--- src/rtl/uart_pkg.sv ---
// Shared UART definitions: FSM state type and frame geometry.
package uart_pkg;

  typedef enum logic [1:0] {
    IDLE,
    START,
    DATA,
    STOP
  } uart_state_t;

  localparam int unsigned UART_DATA_BITS  = 8;
  localparam int unsigned UART_FRAME_BITS = 10;

endpackage

--- src/rtl/byte_fifo.sv ---
// Synchronous first-word-fall-through byte FIFO with extra-MSB pointers.
module byte_fifo #(
  parameter int unsigned DEPTH = 4
) (
  input  logic       clk,
  input  logic       reset_n,
  input  logic       push,
  input  logic [7:0] din,
  input  logic       pop,
  output logic [7:0] dout,
  output logic       full,
  output logic       empty
);

  localparam int unsigned AW = $clog2(DEPTH);

  logic [AW:0] wr_ptr;
  logic [AW:0] rd_ptr;
  logic [7:0]  mem [DEPTH];
  logic        do_push;
  logic        do_pop;

  assign empty   = (wr_ptr == rd_ptr);
  assign full    = (wr_ptr[AW] != rd_ptr[AW]) && (wr_ptr[AW-1:0] == rd_ptr[AW-1:0]);
  assign do_pop  = pop && !empty;
  // A pop on the same edge frees the slot the write lands in, so full+pop still accepts.
  assign do_push = push && (!full || do_pop);
  assign dout    = mem[rd_ptr[AW-1:0]];

  always_ff @(posedge clk or negedge reset_n) begin
    if (!reset_n) begin
      wr_ptr <= '0;
      rd_ptr <= '0;
    end else begin
      if (do_push) wr_ptr <= wr_ptr + (AW+1)'(1);
      if (do_pop)  rd_ptr <= rd_ptr + (AW+1)'(1);
    end
  end

  always_ff @(posedge clk) begin
    if (do_push) mem[wr_ptr[AW-1:0]] <= din;
  end

endmodule

--- src/rtl/reg2_uart_tx.sv ---
// Queues every change of reg2 and serialises it as a UART 8N1 frame on tx.
module reg2_uart_tx
  import uart_pkg::*;
#(
  parameter int unsigned CLKS_PER_BIT = 16,
  parameter int unsigned FIFO_DEPTH   = 4
) (
  input  logic       clk,
  input  logic       reset_n,
  input  logic [7:0] reg2,
  input  logic       enable,
  output logic       tx,
  output logic       busy,
  output logic       overflow
);

  localparam int unsigned BW = $clog2(CLKS_PER_BIT);

  logic [7:0]    reg2_q;
  logic          want_push;
  logic          fifo_push;
  logic          fifo_pop;
  logic [7:0]    fifo_dout;
  logic          fifo_full;
  logic          fifo_empty;

  uart_state_t   state_q, state_d;
  logic [BW-1:0] baud_q, baud_d;
  logic [2:0]    bit_q, bit_d;
  logic [7:0]    shift_q, shift_d;
  logic          tx_d;
  logic          busy_d;
  logic          baud_end;

  assign want_push = (reg2 != reg2_q) && enable;
  assign fifo_push = want_push && (!fifo_full || fifo_pop);
  assign baud_end  = (baud_q == BW'(CLKS_PER_BIT - 1));

  byte_fifo #(.DEPTH(FIFO_DEPTH)) u_fifo (
    .clk     (clk),
    .reset_n (reset_n),
    .push    (fifo_push),
    .din     (reg2),
    .pop     (fifo_pop),
    .dout    (fifo_dout),
    .full    (fifo_full),
    .empty   (fifo_empty)
  );

  always_ff @(posedge clk or negedge reset_n) begin
    if (!reset_n) begin
      reg2_q   <= '0;
      overflow <= 1'b0;
    end else begin
      reg2_q <= reg2;
      if (want_push && fifo_full && !fifo_pop) overflow <= 1'b1;
    end
  end

  always_ff @(posedge clk or negedge reset_n) begin
    if (!reset_n) begin
      state_q <= IDLE;
      baud_q  <= '0;
      bit_q   <= '0;
      shift_q <= '0;
      tx      <= 1'b1;
      busy    <= 1'b0;
    end else begin
      state_q <= state_d;
      baud_q  <= baud_d;
      bit_q   <= bit_d;
      shift_q <= shift_d;
      tx      <= tx_d;
      busy    <= busy_d;
    end
  end

  always_comb begin
    state_d  = state_q;
    baud_d   = baud_q;
    bit_d    = bit_q;
    shift_d  = shift_q;
    tx_d     = tx;
    fifo_pop = 1'b0;
    unique case (state_q)
      IDLE: begin
        tx_d = 1'b1;
        if (!fifo_empty) begin
          fifo_pop = 1'b1;
          shift_d  = fifo_dout;
          tx_d     = 1'b0;
          baud_d   = '0;
          state_d  = START;
        end
      end
      START: begin
        if (baud_end) begin
          baud_d  = '0;
          bit_d   = '0;
          tx_d    = shift_q[0];
          state_d = DATA;
        end else begin
          baud_d = baud_q + BW'(1);
        end
      end
      DATA: begin
        if (baud_end) begin
          baud_d = '0;
          if (bit_q == 3'(UART_DATA_BITS - 1)) begin
            tx_d    = 1'b1;
            state_d = STOP;
          end else begin
            // Shift right so the next bit to send is always at shift_q[0].
            shift_d = {1'b0, shift_q[7:1]};
            tx_d    = shift_q[1];
            bit_d   = bit_q + 3'd1;
          end
        end else begin
          baud_d = baud_q + BW'(1);
        end
      end
      STOP: begin
        if (baud_end) begin
          baud_d = '0;
          if (!fifo_empty) begin
            fifo_pop = 1'b1;
            shift_d  = fifo_dout;
            tx_d     = 1'b0;
            state_d  = START;
          end else begin
            tx_d    = 1'b1;
            state_d = IDLE;
          end
        end else begin
          baud_d = baud_q + BW'(1);
        end
      end
      default: state_d = IDLE;
    endcase
    // Values pushed on this edge are not counted, so busy rises one edge after the first push.
    busy_d = (state_d != IDLE) || (!fifo_empty && !fifo_pop);
  end

endmodule

--- config.mk ---
export PLATFORM = ihp-sg13g2
export DESIGN_NAME = reg2_uart_tx
export DESIGN_NICKNAME = d
export VERILOG_FILES = /design/src/rtl/uart_pkg.sv /design/src/rtl/byte_fifo.sv /design/src/rtl/reg2_uart_tx.sv
export SDC_FILE = /design/constraint.sdc
export NUM_CORES = 1
export LEC_CHECK = 0
export BUFFER_PORTS_ARGS = -buffer_cell sg13g2_buf_2
export CAP_MARGIN = 10
export CORE_MARGIN = 17
export CORE_UTILIZATION = 64
export DETAILED_ROUTE_END_ITERATION = 8
export GPL_TIMING_DRIVEN = 0
export PLACE_DENSITY = 0.86
export SYNTH_ARGS = -nofsm -noshare
export SYNTH_HDL_FRONTEND = slang
export SYNTH_SLANG_ARGS = --single-unit
--- constraint.sdc ---
create_clock -name clk -period 3.1 [get_ports clk]
set_clock_uncertainty 0.1 [all_clocks]
set_input_delay 0.93 -clock clk [delete_from_list [all_inputs] [get_ports clk]]
set_output_delay 0.93 -clock clk [all_outputs]
set_load 0.02 [all_outputs]
==> run metrics, run 1 <==
status=finished, violations left; failing checks=max-fanout violations; initial antenna violation count=0; row count=23; hold-fix buffers at CTS=0; Compound-Gate Fraction of Synth Area=0.0384; share of cells above drive strength 1=0.127; final core occ=0.798; Area Growth Syn to Fin=16.7%; Mapped Cells=225; cell area after synthesis=5480 µm²; Synth Area per Inst=24.4 µm²; Setup Buffers After CTS=0; Port Buffers=13; max-fanout violation count=1; post-DR wirelength/cell=25.9 µm; DRT antenna net count=0; Lkg Pwr=148 nW; library cells used by synthesis=27; RSZ-0062 raised after global routing=no; H-tree levels=4; worst-skew pair later-pin latency=330 ps; number of global-route vias before repair=1965; CTS tree=done; Slew Limit Fails=0; worst-margin pin slew=390 ps; via/cell ratio=6.09; Max clock buf depth=2; WP data required=3210 ps; fmax=432 MHz; largest family of logic cells by synthesized area=multiplexers; flop and latch count out of synthesis=66; Cell Pwr Density=402 nW/µm²; Crit Path Category=in2reg; n_taps=0; total power=2.57 mW; Core ar.=8010 µm²; post-synthesis xor/xnor area fraction=0.0556; die width=127 µm; post-synthesis mux area share=0.211; routability cong.=0.455; initial cell density of the core=0.684; largest net degree at the start of global routing=17; global route total overflow=0; DP HPWL=5760 µm; first-pass GRT wire length=13000 µm; clock-pin slew on the worst setup and hold paths=30 ps; # resized after CTS=0; Worst Hold Class=reg2reg; GRT Total Usage=0.0764; Die Footprint=16000 µm²; drt drc=0; via count=1912; DRT Pass-1 Iters=4; Tmin final=2310 ps; Max-Cap Viols=0; WP data arrival=2430 ps; DR iter-0 viols=159; Top Ports=14; CTS Buf Count=17; n_diodes=0; routed wire length=8130 µm; Min Hold Slack=182 ps; post-synthesis sequential area ratio=0.590; CP max FO=8; Fin. Hold Viols=0; nets@finish=313; clock sink count=66; slew margin rel.=0.844; part of the cycle the worst path needs=0.747; endpoints failing setup=0; die height=127 µm; setup TNS=0 ps; clock tree root buffer cell=buf_4; Worst Setup End Kind=flip-flop; post-synthesis simple-gate area fraction=0.0788; Startpoint Class=primary input; commonest cells after routing, fill and taps aside=dfrbpq_1 (66), mux2_1 (47), tiehi (32); most common cell after layout, fill and taps aside=dfrbpq_1; Syn. warnings=1; Worst IR Drop VDD=3.05 mV
[synth_stat cells (all sizes together)]
cell type	number	area (µm²)
dfrbpq	66	3230
mux2	47	853
xor2	15	218
nand3	13	118
buf	11	112
a21oi	10	102
o21ai	9	81.6
mux4	8	305
xnor2	6	87.1
nand2	5	36.3
nor2b	5	45.4
nor3	5	52.6
inv	4	21.8
nand2b	4	36.3
nor2	4	29.0
and2	3	27.2
nand3b	3	38.1
nor4	2	21.8
a21o	1	12.7
a221oi	1	14.5
and4	1	16.3
nand4	1	10.9
tiehi	1	7.26
[cell families (layout without fill, tap and decap cells)]
group / after synthesis / after routing
other: 1 / 32
AOI/OAI and AO/OA: 21 / 21
buffers and inverters: 15 / 73
muxes: 55 / 55
DFF: 66 / 66
and+or+nand+nor: 46 / 46
xor gates and xnor gates: 21 / 21
[critical path, cell delays in order]
cell      delay (ps)
buf_2             80
xor2_1           120
nor4_1           310
a221oi_1         280
nand3_1          110
buf_4            110
buf_1            250
mux2_1           220
[sequential cells by signal, summed over array words and instances (netlist names), 2 cells and up]
signal / cells
shift_q: 8
u_fifo.rd_ptr: 3
u_fifo.mem: 32
reg2_q: 8
baud_q: 4
bit_q: 3
state_q: 2
u_fifo.wr_ptr: 3
[per-layer routing]
metal / wire length, µm / vias to the layer above / track usage
Metal1: - / 1001 / -
Metal2: 4810 / 878 / 0.215
Metal3: 3120 / 33 / 0.105
Metal4: 194 / 0 / 0
Metal5: 0 / - / 0
[final cells by class]
cell class / count / area (µm²)
repair buffers: 27 / 220
clock inverters: 14 / 76.2
clock buffers: 17 / 392
tie cells: 32 / 232
flip-flops and latches: 66 / 3230
inverters: 4 / 21.8
fillers: 301 / 1620
plain buffers: 11 / 112
multi-input cells: 143 / 2100
[report_power, final]
group / internal (mW) / switching (mW)
logic: 0.238 / 0.133
clock network: 0.402 / 0.242
registers: 1.46 / 0.0907
[through the flow]
step | instance area, µm² | std cells | setup slack [ps]
2_1_floorplan | 5700 | 256 | 1090
3_3_place_gp | 5820 | 269 | 707
3_5_place_dp | 5920 | 283 | 443
4_1_cts | 6390 | 314 | 776
5_1_grt | 6390 | 314 | 702
6_report | 6390 | 314 | 785
[path summary, 6_finish.rpt]
kind / startpoint / end / slack [ps] / cells past startpoint
min in group asynchronous: reset_n / shift_q[2] / 870 / 2
setup reg to reg: baud_q[0] / u_fifo.mem[3][6] / 1260 / 7
hold / removal: overflow / overflow / 180 / 1
max in group asynchronous: reset_n / reg2_q[4] / 1680 / 3
setup / recovery: reg2[5] / u_fifo.mem[3][6] / 790 / 8
hold reg to reg: overflow / overflow / 180 / 1
No activity file was read; power rests on OpenSTA's default activity.
==> run 2: changes to the inputs <==
--- a/config.mk
+++ b/config.mk
@@ -8,10 +8,10 @@
 export BUFFER_PORTS_ARGS = -buffer_cell sg13g2_buf_2
 export CAP_MARGIN = 10
 export CORE_MARGIN = 17
-export CORE_UTILIZATION = 64
+export CORE_UTILIZATION = 60
 export DETAILED_ROUTE_END_ITERATION = 8
 export GPL_TIMING_DRIVEN = 0
-export PLACE_DENSITY = 0.86
+export PLACE_DENSITY = 0.82
 export SYNTH_ARGS = -nofsm -noshare
 export SYNTH_HDL_FRONTEND = slang
 export SYNTH_SLANG_ARGS = --single-unit
==> constraint.sdc (replaced) <==
create_clock -name clk -period 2.3 [get_ports clk]
set_clock_uncertainty 0.1 [all_clocks]
set_input_delay 0.69 -clock clk [delete_from_list [all_inputs] [get_ports clk]]
set_output_delay 0.69 -clock clk [all_outputs]
set_load 0.02 [all_outputs]
==> run metrics, run 2 (synthesis results as in run 1) <==
status=finished, violations left; failing checks=max-fanout violations; FF-to-FF Start=baud_q[0]; clock sink count=66 (unchanged); endpoints failing setup=0 (unchanged); Crit Path Category=in2reg; via/cell ratio=6.12 (+0.52%); CP max FO=8 (unchanged); die height=130 µm (+2.4%); Die Footprint=16800 µm² (+4.9%); H-tree levels=4 (unchanged); slew margin rel.=0.841 (-0.00328); worst reg2reg path depth=7 (unchanged); Worst IR Drop VDD=4.15 mV (+36%); Lkg Pwr=189 nW (+28%); largest net degree at the start of global routing=17 (unchanged); Worst Hold Class=reg2reg; n_diodes=0 (unchanged); number of global-route vias before repair=2040 (+3.8%); initial antenna violation count=0 (unchanged); row count=24 (+4.3%); commonest cells after routing, fill and taps aside=dfrbpq_1 (66), mux2_1 (47), tiehi (32); final std cells w/o fill=314 (unchanged); Slew Limit Fails=0 (unchanged); WP data required=2410 ps (-800 ps); Area Growth Syn to Fin=16.7% (unchanged); Worst Setup End Kind=flip-flop; Inst Count DP=283 (unchanged); Max clock buf depth=2 (unchanged); CTS tree=done; routability cong.=0.452 (-0.48%); Max-Cap Viols=0 (unchanged); most common cell after layout, fill and taps aside=dfrbpq_1; Tmin final=2070 ps; via count=1922 (+0.52%); fmax=483 MHz; Setup Buffers After CTS=0 (unchanged); n_taps=0 (unchanged); DP HPWL=5570 µm (-3.4%); WP data arrival=2180 ps (-250 ps); clock-pin slew on the worst setup and hold paths=30 ps (about the same); first-pass GRT wire length=13500 µm (+4.0%); initial cell density of the core=0.636 (-0.0484); share of cells above drive strength 1=0.127 (unchanged); Core ar.=8620 µm² (+7.6%); GRT Total Usage=0.0757 (-0.000755); part of the cycle the worst path needs=0.899; worst-skew pair later-pin latency=330 ps (about the same); WHS Path Cells=1 (unchanged); worst reg-to-reg setup slack=410 ps (-850 ps); CTS Buf Count=17 (unchanged); R2R Path End=u_fifo.mem[3][5]; RSZ-0062 raised after global routing=no; max-fanout violation count=1 (unchanged); DRT antenna net count=0 (unchanged); worst-margin pin slew=398 ps (+8.23 ps); DR iter-0 viols=122 (-23%); DRT Pass-1 Iters=4 (unchanged); # resized after CTS=0 (unchanged); die width=130 µm (+2.4%); clock tree root buffer cell=buf_4; Startpoint Class=primary input; global route total overflow=0 (unchanged); hold-fix buffers at CTS=0 (unchanged); post-DR wirelength/cell=25.9 µm (+0.23%); nets@finish=313 (unchanged); Top Ports=14 (unchanged); drt drc=0 (unchanged); Fin. Hold Viols=0 (unchanged); max reg flops=32 (unchanged); setup TNS=0 ps (unchanged); Cell Pwr Density=541 nW/µm² (+35%); routed wire length=8140 µm (+0.23%); Worst Hold Launch=overflow; Hold EP=overflow; Port Buffers=13 (unchanged)
==> run 2: cell counts in the layout (fill, tap and decap cells not counted) <==
Identical to the previous run, type by type.
==> run 2: worst max path at each step <==
stage             from                to  slack, ps  cells past startpoint
6_report       reg2[5]  u_fifo.mem[3][5]        230                      8
5_1_grt        reg2[5]  u_fifo.mem[3][5]        120                      8
4_1_cts        reg2[5]  u_fifo.mem[1][6]        220                      8
3_5_place_dp   reg2[5]  u_fifo.mem[3][5]       -120                      8
3_3_place_gp   reg2[5]  u_fifo.mem[3][7]        150                      7
2_1_floorplan  reg2[5]  u_fifo.mem[3][0]        530                      6
==> run 2: layout make-up <==
type | instances | area [µm²]
sequential | 66 | 3230
fill | 327 | 2230
multi-input combinational | 143 | 2100
clock buffer | 17 | 392
tie | 32 | 232
timing repair buffer | 27 | 220
buffer | 11 | 112
clock inverter | 14 | 76.2
inverter | 4 | 21.8
==> run 2: power breakdown <==
group	internal [mW]	switching [mW]
clock network	0.542	0.331
logic	0.321	0.177
registers	1.97	0.119
total	2.83	0.627
==> run 2: layer usage <==
metal | up-vias | wire length (µm) | GRT usage
Metal4 | 0 | 110 | 0
Metal1 | 1000 | - | -
Metal3 | 34 | 3330 | 0.107
Metal5 | - | 0 | 0
Metal2 | 888 | 4700 | 0.208
==> run 2: stage by stage <==
step	cell area, µm²	power [mW]	worst slack (ps)	utilization	hold WS [ps]
after floorplan	5700	2.47	533	-	186
after global placement	5820	2.57	151	0.675	174
after detailed placement	5920	2.60	-123	0.687	178
after CTS	6390	3.48	217	0.741	190
after global routing	6390	3.59	118	0.741	209
final	6390	3.46	231	0.741	184
==> run 2: critical path: stages <==
cell,delay (ps)
buf_2,80
xor2_1,120
nor4_1,300
a221oi_1,280
nand3_1,100
buf_4,110
buf_1,270
mux2_1,230
==> run 3: changes to the inputs <==
--- a/config.mk
+++ b/config.mk
@@ -7,11 +7,13 @@
 export LEC_CHECK = 0
 export BUFFER_PORTS_ARGS = -buffer_cell sg13g2_buf_2
 export CAP_MARGIN = 10
+export CELL_PAD_IN_SITES_DETAIL_PLACEMENT = 1
+export CELL_PAD_IN_SITES_GLOBAL_PLACEMENT = 2
 export CORE_MARGIN = 17
-export CORE_UTILIZATION = 60
+export CORE_UTILIZATION = 45
 export DETAILED_ROUTE_END_ITERATION = 8
 export GPL_TIMING_DRIVEN = 0
-export PLACE_DENSITY = 0.82
+export PLACE_DENSITY_LB_ADDON = 0.1
 export SYNTH_ARGS = -nofsm -noshare
 export SYNTH_HDL_FRONTEND = slang
 export SYNTH_SLANG_ARGS = --single-unit
==> run metrics, run 3 (synthesis results as in run 1) <==
GRT Total Usage=0.0622 (-0.0135); Flop pwr share=0.600 (-0.004); Post-Layout Inst Area=6390 µm² (unchanged); Worst Setup End Kind=flip-flop; worst-margin pin slew=436 ps (+38.2 ps); drt drc=0 (unchanged); CTS Buf Count=17 (unchanged); CP max FO=8 (unchanged); CP Cell Sequence=buf_2, xor2_1, nor4_1, a221oi_1, nand3_1, buf_4, buf_1, mux2_1; switching power=0.643 mW (+2.5%); Max clock buf depth=2 (unchanged); clock network power share=0.253 (about the same); Cell Area, Placed=5920 µm² (unchanged); worst-skew pair later-pin latency=330 ps (about the same); clock-pin slew on the worst setup and hold paths=30 ps (about the same); Max-Cap Viols=0 (unchanged); Comb power frac=0.147 (+0.003); die width=144 µm (+11%); final core occ=0.549 (-0.192); commonest cells after routing, fill and taps aside=dfrbpq_1 (66), mux2_1 (47), tiehi (32); Slowest-stage cell, CP=nor4_1; largest net degree at the start of global routing=17 (unchanged); via/cell ratio=5.98 (-2.3%); fmax=469 MHz (-3.0%); global route total overflow=0 (unchanged); clock tree root buffer cell=buf_4; Die Footprint=20800 µm² (+24%); initial cell density of the core=0.471 (-0.165); Area Growth Syn to Fin=16.7% (unchanged); n_diodes=0 (unchanged); part of the cycle the worst path needs=0.928 (+0.0282); DRT Pass-1 Iters=4 (unchanged); H-tree levels=4 (unchanged); WP data required=2410 ps (about the same); Core ar.=11600 µm² (+35%); clock sink count=66 (unchanged); routed wire length=8760 µm (+7.6%); endpoints failing setup=0 (unchanged); slew margin rel.=0.826 (-0.0152); post-route setup slack=166 ps (-64.9 ps); WP data arrival=2250 ps (+70 ps); Port Buffers=13 (unchanged); row count=28 (+17%); max-fanout violation count=1 (unchanged); n_taps=0 (unchanged); failing checks=max-fanout violations; CP bufs+invs=3 (unchanged); post-DR wirelength/cell=27.9 µm (+7.6%); Crit Path Category=in2reg; crit-path leading delay family=buffers and inverters; Min Hold Slack=186 ps (+1.38 ps); Tmin final=2130 ps (+64.9 ps); Worst Hold Launch=overflow; DRT antenna net count=0 (unchanged); routability cong.=0.461 (+2.0%); DP HPWL=6070 µm (+9.0%); nets@finish=313 (unchanged); FF-to-FF Start=baud_q[0]; Worst Hold Class=reg2reg; CTS tree=done; share of cells above drive strength 1=0.127 (unchanged); max reg flops=32 (unchanged); Startpoint Class=primary input; worst reg-to-reg setup slack=410 ps (about the same); DR iter-0 viols=91 (-25%); initial antenna violation count=0 (unchanged); Setup Buffers After CTS=0 (unchanged); Slew Limit Fails=0 (unchanged); sw frac=0.185 (+0.00373); Lkg Pwr=341 nW (+81%); via count=1878 (-2.3%); Setup crit start=reg2[5]; biggest cell delay along the critical path=320 ps (+20 ps); Fin. Hold Viols=0 (unchanged); most common cell after layout, fill and taps aside=dfrbpq_1; DP Worst Slack=-196 ps (-72.6 ps); status=finished, violations left; # resized after CTS=0 (unchanged); Power Internal=2.83 mW (about the same); first-pass GRT wire length=14200 µm (+4.8%); Cell Pwr Density=544 nW/µm² (+0.46%); Worst IR Drop VDD=3.43 mV (-17%); Top Ports=14 (unchanged); number of global-route vias before repair=2098 (+2.8%); die height=144 µm (+11%); hold-fix buffers at CTS=0 (unchanged); RSZ-0062 raised after global routing=no
## run 3: path summary, 6_finish.rpt
kind,depth (start not counted),endpoint
max,8,u_fifo.mem[3][4]
min,1,overflow
max reg2reg,7,u_fifo.mem[3][4]
min reg2reg,1,overflow
max in group asynchronous,4,tx
min in group asynchronous,2,u_fifo.wr_ptr[0]
## run 3: area by class of cell
class / count / area (µm²)
Tie cell: 32 / 232
Sequential cell: 66 / 3230
Timing Repair Buffer: 27 / 220
Buffer: 11 / 112
Clock inverter: 14 / 76.2
Fill cell: 707 / 5240
Multi-Input combinational cell: 143 / 2100
Inverter: 4 / 21.8
Clock buffer: 17 / 392
## run 3: layer usage
layer   GRT usage  vias up  wire (µm)
Metal1          -     1001          -
Metal2      0.161      864       4980
Metal3     0.0954       13       3760
Metal4          0        0         27
Metal5          0        -          0
## run 3: through the flow
step           setup TNS [ps]  instances  total power, mW
3_5_place_dp            -2810        283             2.62
2_1_floorplan               0        256             2.47
3_3_place_gp                0        269             2.59
5_1_grt                     0        314             3.62
6_report                    0        314             3.48
4_1_cts                     0        314             3.51
## run 3: power groups by stage
stage | combinational [mW] | clock, mW | sequential [mW]
2_1_floorplan | 0.400 | 0 | 2.07
3_3_place_gp | 0.482 | 0 | 2.10
6_report | 0.510 | 0.879 | 2.09
5_1_grt | 0.560 | 0.947 | 2.12
4_1_cts | 0.520 | 0.899 | 2.09
3_5_place_dp | 0.512 | 0 | 2.11
## run 3: worst register-to-register path, stage by stage, from the launching register on
cell and delay, ps:
dfrbpq_1 250, and4_2 250, a21oi_2 100, a221oi_1 370
nand3_1 150, buf_4 110, buf_1 230, mux2_1 200
